**src/rtl/approx_rca_if.sv**
```systemverilog
// Operand/result handshake bundle for the pipelined approximate adder.
// The master drives operands and out_ready. The slave (the adder) returns
// in_ready, out_valid and the sum.
interface approx_rca_if #(
    parameter int WIDTH = 8
);
    logic             in_valid;
    logic             in_ready;
    logic [WIDTH-1:0] IN1;
    logic [WIDTH-1:0] IN2;
    logic             mode;
    logic             out_valid;
    logic             out_ready;
    logic [WIDTH:0]   Out;

    modport master (
        output in_valid, IN1, IN2, mode, out_ready,
        input  in_ready, out_valid, Out
    );

    modport slave (
        input  in_valid, IN1, IN2, mode, out_ready,
        output in_ready, out_valid, Out
    );
endinterface

```
**src/rtl/approx_rca_pipe.sv**
```systemverilog
// Pipelined approximate ripple-carry adder with an online error monitor.
// The carry chain is cut into STAGES segments of ceil(WIDTH/STAGES) bits.
// Each bank is an elastic stage: it loads when it is empty or when its
// contents move on in the same cycle. The exact sum is computed at capture
// and travels with the beat, so the monitor can compare at the output.
module approx_rca_pipe #(
    parameter int WIDTH  = 8,
    parameter int APPROX = 4,
    parameter int STAGES = 2,
    parameter int ACC_W  = 32
) (
    input  logic             clk,
    input  logic             rst,
    approx_rca_if.slave      bus,
    input  logic             stat_clear,
    output logic [ACC_W-1:0] samples,
    output logic [ACC_W-1:0] err_count,
    output logic [ACC_W-1:0] sq_err_sum,
    output logic [WIDTH+1:0] max_abs_err
);
    localparam int SEG = (WIDTH + STAGES - 1) / STAGES;

    typedef struct packed {
        logic [WIDTH-1:0] a;
        logic [WIDTH-1:0] b;
        logic [WIDTH-1:0] s;
        logic             c;
        logic             m;
        logic [WIDTH:0]   ex;
    } stg_t;

    stg_t cap;

    // Beat as captured: operands, mode and the exact reference sum.
    always_comb begin
        cap    = '0;
        cap.a  = bus.IN1;
        cap.b  = bus.IN2;
        cap.m  = bus.mode;
        cap.ex = {1'b0, bus.IN1} + {1'b0, bus.IN2};
    end

    for (genvar k = 0; k < STAGES; k++) begin : g_stg
        // A late segment can be empty when STAGES does not divide WIDTH evenly.
        localparam int LO = (k * SEG < WIDTH) ? k * SEG : WIDTH;
        localparam int HI = ((k + 1) * SEG < WIDTH) ? (k + 1) * SEG : WIDTH;

        stg_t src, nx, q;
        logic src_v, v, ld, av, z;

        if (k == 0) begin : g_head
            assign src   = cap;
            assign src_v = bus.in_valid;
        end else begin : g_body
            assign src   = g_stg[k-1].q;
            assign src_v = g_stg[k-1].v;
        end

        if (k == STAGES - 1) begin : g_tail
            assign av = v & bus.out_ready;
        end else begin : g_link
            assign av = v & g_stg[k+1].ld;
        end

        assign ld = ~v | av;

        // Ripple this segment from the carry left by the previous stage.
        always_comb begin
            nx = src;
            z  = 1'b0;
            for (int i = LO; i < HI; i++) begin
                z = nx.c;
                if (i < APPROX && src.m) begin
                    nx.s[i] = src.b[i] & (src.a[i] | z);
                    nx.c    = src.a[i] | ~src.b[i];
                end else begin
                    nx.s[i] = src.a[i] ^ src.b[i] ^ z;
                    nx.c    = (src.a[i] & src.b[i]) | (z & (src.a[i] ^ src.b[i]));
                end
            end
        end

        // Stage bank: a load with no incoming beat empties the stage.
        always_ff @(posedge clk or posedge rst) begin
            if (rst) begin
                v <= 1'b0;
                q <= '0;
            end else if (ld) begin
                v <= src_v;
                if (src_v) q <= nx;
            end
        end
    end

    stg_t             last;
    logic             hs;
    logic             unused_last;
    logic [WIDTH+1:0] e;
    logic [WIDTH+1:0] abs_e;
    logic [ACC_W:0]   sq;

    assign last          = g_stg[STAGES-1].q;
    assign bus.out_valid = g_stg[STAGES-1].v;
    assign bus.Out       = {last.c, last.s};
    assign bus.in_ready  = ~rst & g_stg[0].ld;
    assign hs            = bus.out_valid & bus.out_ready;
    assign unused_last   = ^{last.a, last.b, last.m};

    // Signed error of the presented result against the exact sum.
    // Both values are below 2^(WIDTH+1), so WIDTH+2 bits cannot overflow.
    always_comb begin
        e     = {1'b0, last.c, last.s} - {1'b0, last.ex};
        abs_e = e[WIDTH+1] ? -e : e;
        sq    = (ACC_W+1)'(abs_e) * (ACC_W+1)'(abs_e);
    end

    function automatic logic [ACC_W-1:0] sat_add(input logic [ACC_W-1:0] acc,
                                                 input logic [ACC_W:0]   inc);
        logic [ACC_W+1:0] s;
        s = {2'b00, acc} + {1'b0, inc};
        return (s[ACC_W+1:ACC_W] != 2'b00) ? '1 : s[ACC_W-1:0];
    endfunction

    // Statistics: a clear takes priority over a coincident handshake.
    always_ff @(posedge clk or posedge rst) begin
        if (rst) begin
            samples     <= '0;
            err_count   <= '0;
            sq_err_sum  <= '0;
            max_abs_err <= '0;
        end else if (stat_clear) begin
            samples     <= '0;
            err_count   <= '0;
            sq_err_sum  <= '0;
            max_abs_err <= '0;
        end else if (hs) begin
            samples    <= sat_add(samples, (ACC_W+1)'(1));
            err_count  <= sat_add(err_count, (ACC_W+1)'(e != '0));
            sq_err_sum <= sat_add(sq_err_sum, sq);
            if (abs_e > max_abs_err) max_abs_err <= abs_e;
        end
    end
endmodule
```
**src/flat_wrapper.sv**
```systemverilog
// flat-port wrapper written by rule: the top's interface ports become plain ports
module approx_rca_pipe_flat 
#(
    parameter int WIDTH  = 8,
    parameter int APPROX = 4,
    parameter int STAGES = 2,
    parameter int ACC_W  = 32
)
  (clk, rst, stat_clear, samples, err_count, sq_err_sum, max_abs_err, bus_in_valid, bus_IN1, bus_IN2, bus_mode, bus_out_ready, bus_in_ready, bus_out_valid, bus_Out);
  approx_rca_if #(.WIDTH(WIDTH)) bus_i ();
  input  logic clk;
  input  logic rst;
  input  logic stat_clear;
  output logic [ACC_W-1:0] samples;
  output logic [ACC_W-1:0] err_count;
  output logic [ACC_W-1:0] sq_err_sum;
  output logic [WIDTH+1:0] max_abs_err;
  input wire logic [$bits(bus_i.in_valid)-1:0] bus_in_valid;
  input wire logic [$bits(bus_i.IN1)-1:0] bus_IN1;
  input wire logic [$bits(bus_i.IN2)-1:0] bus_IN2;
  input wire logic [$bits(bus_i.mode)-1:0] bus_mode;
  input wire logic [$bits(bus_i.out_ready)-1:0] bus_out_ready;
  output wire logic [$bits(bus_i.in_ready)-1:0] bus_in_ready;
  output wire logic [$bits(bus_i.out_valid)-1:0] bus_out_valid;
  output wire logic [$bits(bus_i.Out)-1:0] bus_Out;
  assign bus_i.in_valid = bus_in_valid;
  assign bus_i.IN1 = bus_IN1;
  assign bus_i.IN2 = bus_IN2;
  assign bus_i.mode = bus_mode;
  assign bus_i.out_ready = bus_out_ready;
  assign bus_in_ready = bus_i.in_ready;
  assign bus_out_valid = bus_i.out_valid;
  assign bus_Out = bus_i.Out;
  approx_rca_pipe #(.WIDTH(WIDTH), .APPROX(APPROX), .STAGES(STAGES), .ACC_W(ACC_W)) u_core (.clk(clk), .rst(rst), .bus(bus_i), .stat_clear(stat_clear), .samples(samples), .err_count(err_count), .sq_err_sum(sq_err_sum), .max_abs_err(max_abs_err));
endmodule
```
**config.mk**
```make
export PLATFORM = asap7
export DESIGN_NAME = approx_rca_pipe_flat
export DESIGN_NICKNAME = d
export VERILOG_FILES = /design/src/rtl/approx_rca_if.sv /design/src/rtl/approx_rca_pipe.sv /design/src/flat_wrapper.sv
export SDC_FILE = /design/constraint.sdc
export NUM_CORES = 1
export LEC_CHECK = 0
export BUFFER_PORTS_ARGS = -buffer_cell BUFx2_ASAP7_75t_R
export CORE_UTILIZATION = 40
export CORNER = BC
export CTS_CLUSTER_DIAMETER = 20
export DETAILED_ROUTE_END_ITERATION = 7
export PLACE_DENSITY_LB_ADDON = 0.05
export SLEW_MARGIN = 30
export SYNTH_ARGS = -nofsm -noshare
export SYNTH_HDL_FRONTEND = slang
export SYNTH_SLANG_ARGS = --single-unit
```
**constraint.sdc**
```tcl
# times in ps, capacitances in fF
create_clock -name clk -period 940 [get_ports clk]
set_input_delay 94 -clock clk [delete_from_list [all_inputs] [get_ports clk]]
set_output_delay 94 -clock clk [all_outputs]
set_load 0.5 [all_outputs]
```
Word level (Yosys, flattened, before mapping)
Index checks and enable logic that the tools add are counted.

word-level totals
  flip-flop bits (word level) = 156
  input bits = 22

operators by class
  multipliers = 1
  order comparisons = 1
  muxes and demuxes = 20
  $add $sub $neg = 6
  reductions and logical operators = 9
  bitwise gates (word level) = 59

operators with widths
  cell                     number
  $mux W32                 9
  $mux W10                 4
  $add A32 B1 Y33          1
  $add A32 B1 Y33 const B  1
  $add A32 B20 Y33         1
  $and A1 B1 Y1            21
  $mul A10 B10 Y20         1
  $or A1 B1 Y1             16
  $xor A1 B1 Y1            15
  $gt A10 B10 Y1           1
  $neg A10 Y10             1
  $reduce_bool A10 Y1      1
  $reduce_bool A2 Y1       5
  $sub A9 B9 Y10           1
  $add A8 B8 Y9            1
  $not A1 Y1               7
  $mux W1                  6
  $reduce_and A2 Y1        3
  $mux W2                  1

Longest topological paths before layout
Gate-level depths: netlist of the first run.

  depth after elaboration = 12
  depth in mapped cells = 34

Worst setup path before layout of the first run
Ideal clock, no wire load.

  kind = register -> register
  start = reg u_core.g_stg[1].q (netlist bit u_core.bus.Out[0])
  end = reg u_core.sq_err_sum[26]
  path slack = 98.5 ps
  stages on the path, launching flop included = 31
  arrival time = 826.8 ps
  path buffers = 1
  setup time = 14.8 ps
  clock period less this slack = 841.5 ps
  cell sequence = DFFASRHQNx1 -> INVx2 -> OR2x2 -> FAx1 -> INVx1 -> MAJx2 -> OA211x2 -> OR3x1 -> OR2x2 -> OR4x1 -> AO21x1 -> BUFx3 -> NAND2x1 -> AND2x2 -> XOR2x2 -> XOR2x2 -> FAx1 -> INVx1 -> FAx1 -> FAx1 -> FAx1 -> MAJx2 -> MAJx2 -> OA211x2 -> OA22x2 -> OA211x2 -> NOR2x1 -> AO31x2 -> AND5x1 -> AND4x1 -> OA211x2

between the ends
  longest elaborated chain between the ends = 9

ends and longest elaborated chain
  what                      line                    text
  start: declaration        approx_rca_pipe.sv:48   stg_t src, nx, q;
  start signal: assignment  approx_rca_pipe.sv:90   if (src_v) q <= nx;
  $sub A9 B9 Y10 *          approx_rca_pipe.sv:112  e = {1'b0, last.c, last.s} - {1'b0, last.ex};
  $neg A10 Y10              approx_rca_pipe.sv:113  abs_e = e[WIDTH+1] ? -e : e;
  $mux W10 *                approx_rca_pipe.sv:113
  $mul A10 B10 Y20 *        approx_rca_pipe.sv:114  sq = (ACC_W+1)'(abs_e) * (ACC_W+1)'(abs_e);
  $add A32 B20 Y33 *        approx_rca_pipe.sv:120  s = {2'b00, acc} + {1'b0, inc};
  $reduce_bool A2 Y1        approx_rca_pipe.sv:121  return (s[ACC_W+1:ACC_W] != 2'b00) ? '1 : s[ACC_W-1:0];
  $mux W32 *                approx_rca_pipe.sv:121
  $mux W32 *                approx_rca_pipe.sv:136  end else if (hs) begin
  $mux W32 *                approx_rca_pipe.sv:131  end else if (stat_clear) begin
  end signal: assignment    approx_rca_pipe.sv:139  sq_err_sum <= sat_add(sq_err_sum, sq);
  end: declaration          approx_rca_pipe.sv:18   output logic [ACC_W-1:0] sq_err_sum,

Every way passes the cells marked *; elsewhere a longest branch is shown, timed or not. The select of a mux whose other input is x is not followed.
A chain may end at the register's enable or synchronous reset.

Worst setup path in the final report of the first run
  start = reg u_core.g_stg[1].q (netlist bit u_core.bus.Out[0])
  end = reg u_core.sq_err_sum[5]

The elaborated chain is that of the path after synthesis.

==> out/summary.txt, run 1 <==
Core ar. = 425.5 sq um
CTS root buffer = BUFx4
GR Layer Usage M4 = 2.930%
CP Launch Type = flop
Top-Level Pins = 139
First-pass GRT wire length = 6193 microns
P&R area growth vs syn = 13.01%
Total GRT Usage = 9.487%
Drt via density = 7.328
Post-CTS Resized = 0
# clock sinks = 147
Number of synthesized register bits = 147
Crit path max-delay cell type = FAx1
Grt M3 use = 18.16%
CP endpoint kind = flop
Number of DRC markers in iteration 0 = 287
Largest net degree at the start of global routing = 62
Final WL = 3943 microns
DRC Markers = 0
Critical path required time = 989 ps
Clk slew on worst S/H paths = 12 ps
Worst slew margin = 40.23%
Post-layout minimum cycle time = 892.5 ps
Full die area = 518.6 sq um
Max stage delay on crit path = 62 ps
Buffers on Ports = 137
Fmax = 1.120 GHz
Largest delay share family, worst path = adder cells
Register area = 55.72 sq um
H-tree levels = 4
Routed len/inst = 2.286 microns
Syn Inst Count = 1320
CTS buffer count = 17
RSZ-0062 raised after global routing = false
Syn. warnings = 1
WP data arrival = 942 ps
Num rows = 76
Bufs on Longest Clock Path = 2
Final Skew = 5.196 ps
Final Cycle Share = 94.94%
Synth Cell Area = 172.6 sq um
Die Y = 22.77 microns
Initial Util = 40.56%
Hold Violations, Final = 0
Layout cell share with drive strength beyond 1 = 31.60%
Max Slew Vio Count = 0
Fillers = 2394
Antenna Nets Post-Route = 0
Outcome = finished, final reports clean
WS Path Type = reg2reg
DIE WIDTH = 22.77 microns
M2 Use GR = 22.83%
Crit-path max FO = 14
Post-DP HPWL = 2931 microns
Synth cell types = 43
CTS Hold Buffers Added = 0
CTS tree = built
Congestion Overflow GR = 0
Vias in the first global route = 11632
Vias = 12640
Final setup vio count = 0
Mean Syn Cell Area = 0.1308 sq um
Seq/Total Area, Yosys = 32.29%
Primary FF master, synth = DFFASRHQNx1
Ys async rst share = 100.0%
TNS Setup = 0 ps
HP Class = reg2reg
Tightest Pin Transition = 191.3 ps
Most Frequent Cell on Critical Path = FAx1
Clock Latency Late Sink = 67 ps
# Post-CTS Setup Buffers = 0
Hold slack = 39.78 ps
# diodes = 0
Area of the multi-input gates = 101.8 sq um
Pre-antenna DRT Iters = 4
GPL Wtd Cong = 0.5802
Nets = 1634
Bufs and invs on worst path = 4
Most used routing layer = M2
Max Cap Viol = 0
cell usage after synthesis (5+ instances only):
cell / n / share of area, %
INVx1: 215 / 5.4
DFFASRHQNx1: 147 / 32
AO21x1: 100 / 5.1
OR3x1: 82 / 4.2
XNOR2x2: 71 / 6.6
BUFx2: 64 / 2.7
NAND2x1: 56 / 2.8
OA21x2: 55 / 3.3
OAI21x1: 55 / 3.7
FAx1: 52 / 6.1
AND2x2: 48 / 2.4
AND3x1: 47 / 2.4
OA211x2: 40 / 2.7
OR2x2: 37 / 1.9
NOR2x1: 35 / 1.8
MAJx2: 30 / 2.3
OR4x1: 29 / 1.7
AOI21x1: 22 / 1.5
AO32x1: 19 / 1.3
AO221x1: 16 / 1.4
XOR2x2: 16 / 1.5
AOI211x1: 12 / 1.2
OR5x1: 9 / 0.61
AND4x1: 7 / 0.41
AO22x1: 7 / 0.53
AOI221x1: 7 / 0.83
BUFx3: 7 / 0.35
AOI22x1: 5 / 0.42
final timing paths:
kind                                             startpoint                           endpoint  slack, ps  cells past startpoint
max in group asynchronous                               rst  u_core.sq_err_sum[12]$_DFFE_PP0P_        767                      3
max reg2reg                   u_core.bus.Out[0]$_DFFE_PP0P_   u_core.sq_err_sum[5]$_DFFE_PP0P_         48                     30
max                           u_core.bus.Out[0]$_DFFE_PP0P_   u_core.sq_err_sum[5]$_DFFE_PP0P_         48                     30
min reg2reg                u_core.g_stg[0].q[1]$_DFFE_PP0P_   u_core.g_stg[0].q[1]$_DFFE_PP0P_         40                      1
min                        u_core.g_stg[0].q[1]$_DFFE_PP0P_   u_core.g_stg[0].q[1]$_DFFE_PP0P_         40                      1
min in group asynchronous                               rst   u_core.err_count[13]$_DFFE_PP0P_         48                      2
flip-flops by register name, indices dropped and copies added (netlist names):
| name | count |
|---|---|
| u_core.bus.Out | 9 |
| u_core.sq_err_sum | 32 |
| u_core.max_abs_err | 9 |
| u_core.g_stg.v | 1 |
| u_core.g_stg.q | 31 |
| u_core.bus.out_valid | 1 |
| u_core.samples | 32 |
| u_core.err_count | 32 |
metal layers:
metal / up-vias / wire length, microns
M5: 2 / 112
M6: 0 / 0
M1: 4697 / -
M7: - / 0
M3: 562 / 1888
M4: 99 / 282
M2: 7280 / 1660
placed cells by master, fill, tap and decap left out, types with 5 or more instances in the layout:
master	count
XNOR2x2	71
INVx1	214
OA211x2	40
AOI22x1	5
AO32x1	19
OR3x1	82
FAx1	52
AOI211x1	12
DFFASRHQNx1	147
AOI221x1	7
OR4x1	29
AOI21x1	22
TIEHIx1	147
AO221x1	16
BUFx10	16
OR5x1	9
OA21x2	55
OAI21x1	55
AND2x2	48
AND3x1	47
AO22x1	7
INVx3	6
MAJx2	30
OR2x2	37
BUFx3	7
AO21x1	100
AND4x1	7
NAND2x1	55
NOR2x1	35
BUFx2	137
XOR2x2	16
worst register-to-register path, delay by kind of cell, from the launching register on:
family                   cells  stage delay, ps
AO/OA/AOI/OAI                7             161
XOR/XNOR                     2              55
adder cells (fa/ha/maj)      8             307
buffers and inverters        4              69
flip-flops                   1              50
AND/OR/NAND/NOR              9             235
cells by family after synthesis:
group,count (synthesis),synth area share (%)
flip-flops,147,32.29
AO/OA/AOI/OAI,352,23.48
buffers and inverters,291,8.692
adder cells (fa/ha/maj),82,8.430
XOR/XNOR,87,8.084
AND/OR/NAND/NOR,359,18.97
other,2,0.05068
metrics by stage:
stage | area, sq um | instances | setup slack, ps | util [%]
after floorplan | 179.0 | 1466 | 98.48 | -
after global placement | 188.8 | 1691 | 56.20 | 44.38
after detailed placement | 188.8 | 1691 | 46.19 | 44.38
after CTS | 194.4 | 1723 | 40.66 | 45.69
after global routing | 195.1 | 1725 | 4.630 | 45.84
final | 195.1 | 1725 | 47.54 | 45.84
cell type report:
cell class | instances | area share [%]
well taps | 152 | 2.272
flip-flops and latches | 147 | 28.57
clock inverters | 9 | 0.5083
repair buffers | 146 | 5.763
tie cells | 148 | 3.319
multi-input cells | 880 | 52.21
inverters | 220 | 5.001
clock buffers | 23 | 2.355
Power of run 1 is not shown: default switching activity piles up to over one toggle a cycle in this logic, so the estimate is an artifact.
==> inputs of run 2 (changes only) <==
==> constraint.sdc (replaced) <==
# times in ps, capacitances in fF
create_clock -name clk -period 760 [get_ports clk]
set_input_delay 76 -clock clk [delete_from_list [all_inputs] [get_ports clk]]
set_output_delay 76 -clock clk [all_outputs]
set_load 2 [all_outputs]
==> out/summary.txt, run 2 (same netlist as run 1, synthesis figures left out) <==
Pre-antenna DRT Iters = 4 (unchanged)
WP data arrival = 838 ps (-103 ps)
Clock Latency Late Sink = 67 ps (about the same)
WS Path Type = reg2reg
HP Class = in2reg
Final setup vio count = 31 (+31)
CTS root buffer = BUFx4
GPL Wtd Cong = 0.5856 (+0.93%)
CTS buffer count = 17 (unchanged)
Top-Level Pins = 139 (unchanged)
Core ar. = 425.5 sq um (unchanged)
CP endpoint kind = flop
Post-DP HPWL = 2984 microns (+1.8%)
Most frequent cells in the layout = INVx1 (214), DFFASRHQNx1 (147), TIEHIx1 (147)
Worst Hold Launch = bus_out_ready
Reg2reg end = u_core.sq_err_sum[26]$_DFFE_PP0P_
Worst Hold End = u_core.bus.out_valid$_DFFE_PP0P_
Critical path required time = 811 ps (-178 ps)
Largest net degree at the start of global routing = 77 (+24%)
Most common cell after layout, fill and taps aside = INVx1
Top flop regs = u_core.err_count x32, u_core.samples x32, u_core.sq_err_sum x32
First-pass GRT wire length = 6328 microns (+2.2%)
Failing checks = negative setup slack
Post-layout util = 48.78% (+2.9 points)
Hold Violations, Final = 0 (unchanged)
Vias in the first global route = 12236 (+5.2%)
Worst R2R Start = u_core.bus.Out[0]$_DFFE_PP0P_
CP Launch Type = flop
Crit path max-delay cell type = FAx1
H-tree levels = 4 (unchanged)
Layout cell share with drive strength beyond 1 = 37.51% (+5.9 points)
DIE WIDTH = 22.77 microns (unchanged)
Post-layout minimum cycle time = 787.5 ps (-104.9 ps)
Buffers on Ports = 137 (unchanged)
Antenna Nets Post-Route = 0 (unchanged)
Hold path cells = 2 (+1)
R2R depth = 31 (+3.3%)
Slack of the critical path = -27.55 ps (-75.08 ps)
CTS tree = built
Die Y = 22.77 microns (unchanged)
Max stage delay on crit path = 54 ps (-8 ps)
Final Skew = 7.243 ps (+2.047 ps)
Max Cap Viol = 0 (unchanged)
Final WL = 4041 microns (+2.5%)
Tightest Pin Transition = 213.0 ps (+21.76 ps)
Full die area = 518.6 sq um (unchanged)
# diodes = 0 (unchanged)
Congestion Overflow GR = 0 (unchanged)
Nets = 1768 (+8.2%)
Fmax = 1.270 GHz (+13%)
Post-placement cell area = 198.9 sq um (+5.3%)
Initial Util = 40.56% (unchanged)
Total GRT Usage = 9.709% (+0.22 points)
R2r setup slk = -28 ps (-75 ps)
# clock sinks = 147 (unchanged)
Final Cell Area = 207.6 sq um (+6.4%)
Number of DRC markers in iteration 0 = 303 (+5.6%)
Num rows = 76 (unchanged)
DRC Markers = 0 (unchanged)
RSZ-0062 raised after global routing = true
Final Cycle Share = 103.6% (+8.7 points)
Crit-path max FO = 6 (-8)
Max Slew Vio Count = 0 (unchanged)
Outcome = finished with violations
Vias = 13317 (+5.4%)
Routed len/inst = 2.175 microns (-4.9%)
Worst slew margin = 33.43% (-6.8 points)
Drt via density = 7.167 (-2.2%)
P&R area growth vs syn = 20.26%
Clk slew on worst S/H paths = 12 ps (about the same)
Bufs on Longest Clock Path = 2 (unchanged)
## run 2: cell types whose count changed in the layout (fill, tap and decap cells not counted), sizes merged
cell     previous run  this run
BUF               169       304
CKINVDC             1         0
INV               228       227
## run 2: through the flow
step	setup TNS (ps)	std cells	hold WS (ps)	setup WS [ps]
final	-533.5	1858	23.67	-27.55
after global placement	-1056	1797	39.65	-43.75
after floorplan	-1318	1466	37.60	-57.42
after CTS	-727.6	1848	17.83	-33.69
after detailed placement	-1270	1797	39.79	-50.47
after global routing	-1481	1858	16.48	-56.83
## run 2: repair_timing
action | in CTS | in global routing
pin swaps | 29 | 17
setup buffers | 19 | 9
hold buffers | 0 | 0
setup endpoints to repair | 32 | 32
resized for setup | 11 | 1
cloned | 1 | 0
## run 2: final cells by class
type	count	area (sq um)
Clock buffer	24	4.403
Clock inverter	7	0.5540
Fill cell	2426	217.9
Inverter	220	9.754
Multi-Input combinational cell	880	102.9
Sequential cell	147	55.72
Tap cell	152	4.432
Tie cell	148	6.474
Timing Repair Buffer	280	23.31
## run 2: routing by layer
layer  global-route usage, %  vias up  wire (microns)
M6                         0        0               0
M3                     18.97      613            1952
M1                         -     4964               -
M7                         0        -               0
M2                     23.04     7628            1656
M5                     2.759        0             120
M4                     2.839      112             312
## run 2: how the worst max path moves through the flow
| stage | from | to | slack [ps] | cells past startpoint |
|---|---|---|---|---|
| floorplan | u_core.bus.Out[0]$_DFFE_PP0P_ | u_core.sq_err_sum[29]$_DFFE_PP0P_ | -57 | 32 |
| global placement | u_core.bus.Out[0]$_DFFE_PP0P_ | u_core.sq_err_sum[26]$_DFFE_PP0P_ | -44 | 29 |
| detailed placement | u_core.bus.Out[0]$_DFFE_PP0P_ | u_core.sq_err_sum[26]$_DFFE_PP0P_ | -50 | 29 |
| CTS | u_core.bus.Out[0]$_DFFE_PP0P_ | u_core.sq_err_sum[30]$_DFFE_PP0P_ | -34 | 31 |
| global route | u_core.bus.Out[0]$_DFFE_PP0P_ | u_core.sq_err_sum[26]$_DFFE_PP0P_ | -57 | 32 |
| finish | u_core.bus.Out[0]$_DFFE_PP0P_ | u_core.sq_err_sum[26]$_DFFE_PP0P_ | -28 | 31 |
## run 2: worst max-delay path: cells and delay by family, from the launching register on
kind / cells / cell delay, ps
fa+ha+maj: 8 / 260
compound gates: 7 / 157
buf+inv: 5 / 67
simple gates: 8 / 162
xor+xnor: 3 / 75
flops: 1 / 45
Power of run 2 is left out for the same reason.
==> inputs of run 3 (changes only) <==
--- a/config.mk
+++ b/config.mk
@@ -5,12 +5,13 @@
 export SDC_FILE = /design/constraint.sdc
 export NUM_CORES = 1
 export LEC_CHECK = 0
-export BUFFER_PORTS_ARGS = -buffer_cell BUFx2_ASAP7_75t_R
+export BUFFER_PORTS_ARGS = -buffer_cell BUFx4_ASAP7_75t_R
 export CORE_UTILIZATION = 40
 export CORNER = BC
 export CTS_CLUSTER_DIAMETER = 20
 export DETAILED_ROUTE_END_ITERATION = 7
 export PLACE_DENSITY_LB_ADDON = 0.05
+export SKIP_CTS_REPAIR_TIMING = 1
 export SLEW_MARGIN = 30
 export SYNTH_ARGS = -nofsm -noshare
 export SYNTH_HDL_FRONTEND = slang
==> out/summary.txt, run 3 (same netlist as run 1, synthesis figures left out) <==
H-tree levels = 4 (unchanged)
Buffers on Ports = 137 (unchanged)
Largest net degree at the start of global routing = 117 (+52%)
Number of DRC markers in iteration 0 = 347 (+15%)
Final WL = 4024 microns (-0.42%)
Vias = 13160 (-1.2%)
Max stage delay on crit path = 60 ps (+5 ps)
Reg2reg end = u_core.sq_err_sum[26]$_DFFE_PP0P_
Antenna Nets Post-Route = 0 (unchanged)
Initial Util = 40.56% (unchanged)
CP startpoint = u_core.bus.Out[0]$_DFFE_PP0P_
Slack of the critical path = -43.56 ps (-16.02 ps)
Bufs and invs on worst path = 5 (unchanged)
Congestion Overflow GR = 0 (unchanged)
Nets = 1747 (-1.2%)
WS Path Type = reg2reg
CP Launch Type = flop
DRC Markers = 0 (unchanged)
P&R area growth vs syn = 21.56%
CP endpoint kind = flop
R2R depth = 31 (unchanged)
Total GRT Usage = 9.683% (-0.026 points)
R2r setup slk = -44 ps (-16 ps)
Outcome = finished with violations
DP Worst Slack = -50.11 ps (+0.3650 ps)
GPL Wtd Cong = 0.5656 (-3.4%)
Hold slack = 21.69 ps (-1.980 ps)
Uppermost layer routed = M5
Most frequent cells in the layout = INVx1 (214), DFFASRHQNx1 (147), TIEHIx1 (147)
Final setup vio count = 32 (+3.2%)
Hold Violations, Final = 0 (unchanged)
Tightest Pin Transition = 209.5 ps (-3.504 ps)
Num rows = 76 (unchanged)
Full die area = 518.6 sq um (unchanged)
CP Depth = 31 (unchanged)
Final Cycle Share = 105.7% (+2.1 points)
CTS buffer count = 17 (unchanged)
Crit-path max FO = 6 (unchanged)
Critical path required time = 811 ps (about the same)
Worst slew margin = 34.52% (+1.1 points)
DIE WIDTH = 22.77 microns (unchanged)
WP data arrival = 855 ps (+16 ps)
Core ar. = 425.5 sq um (unchanged)
Layout cell share with drive strength beyond 1 = 36.83% (-0.68 points)
Final Skew = 4.821 ps (-2.422 ps)
Vias in the first global route = 12034 (-1.7%)
CTS root buffer = BUFx4
Drt via density = 7.160 (-0.10%)
Most common cell after layout, fill and taps aside = INVx1
Max Slew Vio Count = 0 (unchanged)
Top-Level Pins = 139 (unchanged)
Clk slew on worst S/H paths = 12 ps (about the same)
Max Cap Viol = 0 (unchanged)
Pre-antenna DRT Iters = 4 (unchanged)
Crit path max-delay cell type = FAx1
Top flop regs = u_core.err_count x32, u_core.samples x32, u_core.sq_err_sum x32
Clock Latency Late Sink = 67 ps (about the same)
Bufs on Longest Clock Path = 2 (unchanged)
HP Class = in2async
# clock sinks = 147 (unchanged)
Routed len/inst = 2.189 microns (+0.66%)
RSZ-0062 raised after global routing = true
CTS tree = built
M3 WL post-DR = 1949 microns (-0.15%)
Failing checks = negative setup slack
# diodes = 0 (unchanged)
Fmax = 1.244 GHz (-2.0%)
Fillers = 2401 (-1.0%)
Worst R2R Start = u_core.bus.Out[0]$_DFFE_PP0P_
First-pass GRT wire length = 6303 microns (-0.40%)
Post-layout minimum cycle time = 803.6 ps (+16.02 ps)
Post-DP HPWL = 2990 microns (+0.19%)
Die Y = 22.77 microns (unchanged)
Largest delay share family, worst path = adder cells
WL M2 = 1662 microns (+0.36%)
WL M4 = 292 microns (-6.4%)
[run 3: changes by cell type in the layout (fill, tap and decap cells not counted), moves of 2 or more]
cell / change
CKINVDCx6p67: +2
BUFx4: +137
INVx5: +4
BUFx2: -139
INVx3: -3
BUFx3: -18
[run 3: layout make-up]
type                            instances  area [sq um]  area share (%)
Timing Repair Buffer                  259         25.00           11.92
Tap cell                              152         4.432           2.113
Clock inverter                         11         1.531          0.7297
Inverter                              220         9.754           4.649
Sequential cell                       147         55.72           26.56
Tie cell                              148         6.474           3.085
Multi-Input combinational cell        880         102.9           49.03
Clock buffer                           21         4.024           1.918
[run 3: per-layer routing]
layer	vias to the layer above	global-route usage, %
M1	4922	-
M7	-	0
M3	584	18.55
M4	103	2.718
M6	0	0
M2	7551	23.48
M5	0	2.822
[run 3: worst max-delay path by stage]
stage	slack [ps]	to
after floorplan	-57	u_core.sq_err_sum[29]$_DFFE_PP0P_
after global placement	-43	u_core.sq_err_sum[26]$_DFFE_PP0P_
after detailed placement	-50	u_core.sq_err_sum[26]$_DFFE_PP0P_
after CTS	-54	u_core.sq_err_sum[26]$_DFFE_PP0P_
after global routing	-73	u_core.sq_err_sum[29]$_DFFE_PP0P_
final	-44	u_core.sq_err_sum[26]$_DFFE_PP0P_
[run 3: per-stage QoR]
step / cell area, sq um / util, % / instances / setup TNS, ps
after floorplan: 179.8 / - / 1466 / -1318
after global placement: 202.8 / 47.66 / 1796 / -1026
after detailed placement: 202.8 / 47.66 / 1796 / -1258
after CTS: 208.3 / 48.96 / 1828 / -1359
after global routing: 209.8 / 49.31 / 1838 / -1960
final: 209.8 / 49.31 / 1838 / -999.3
Power of run 3 is left out for the same reason.
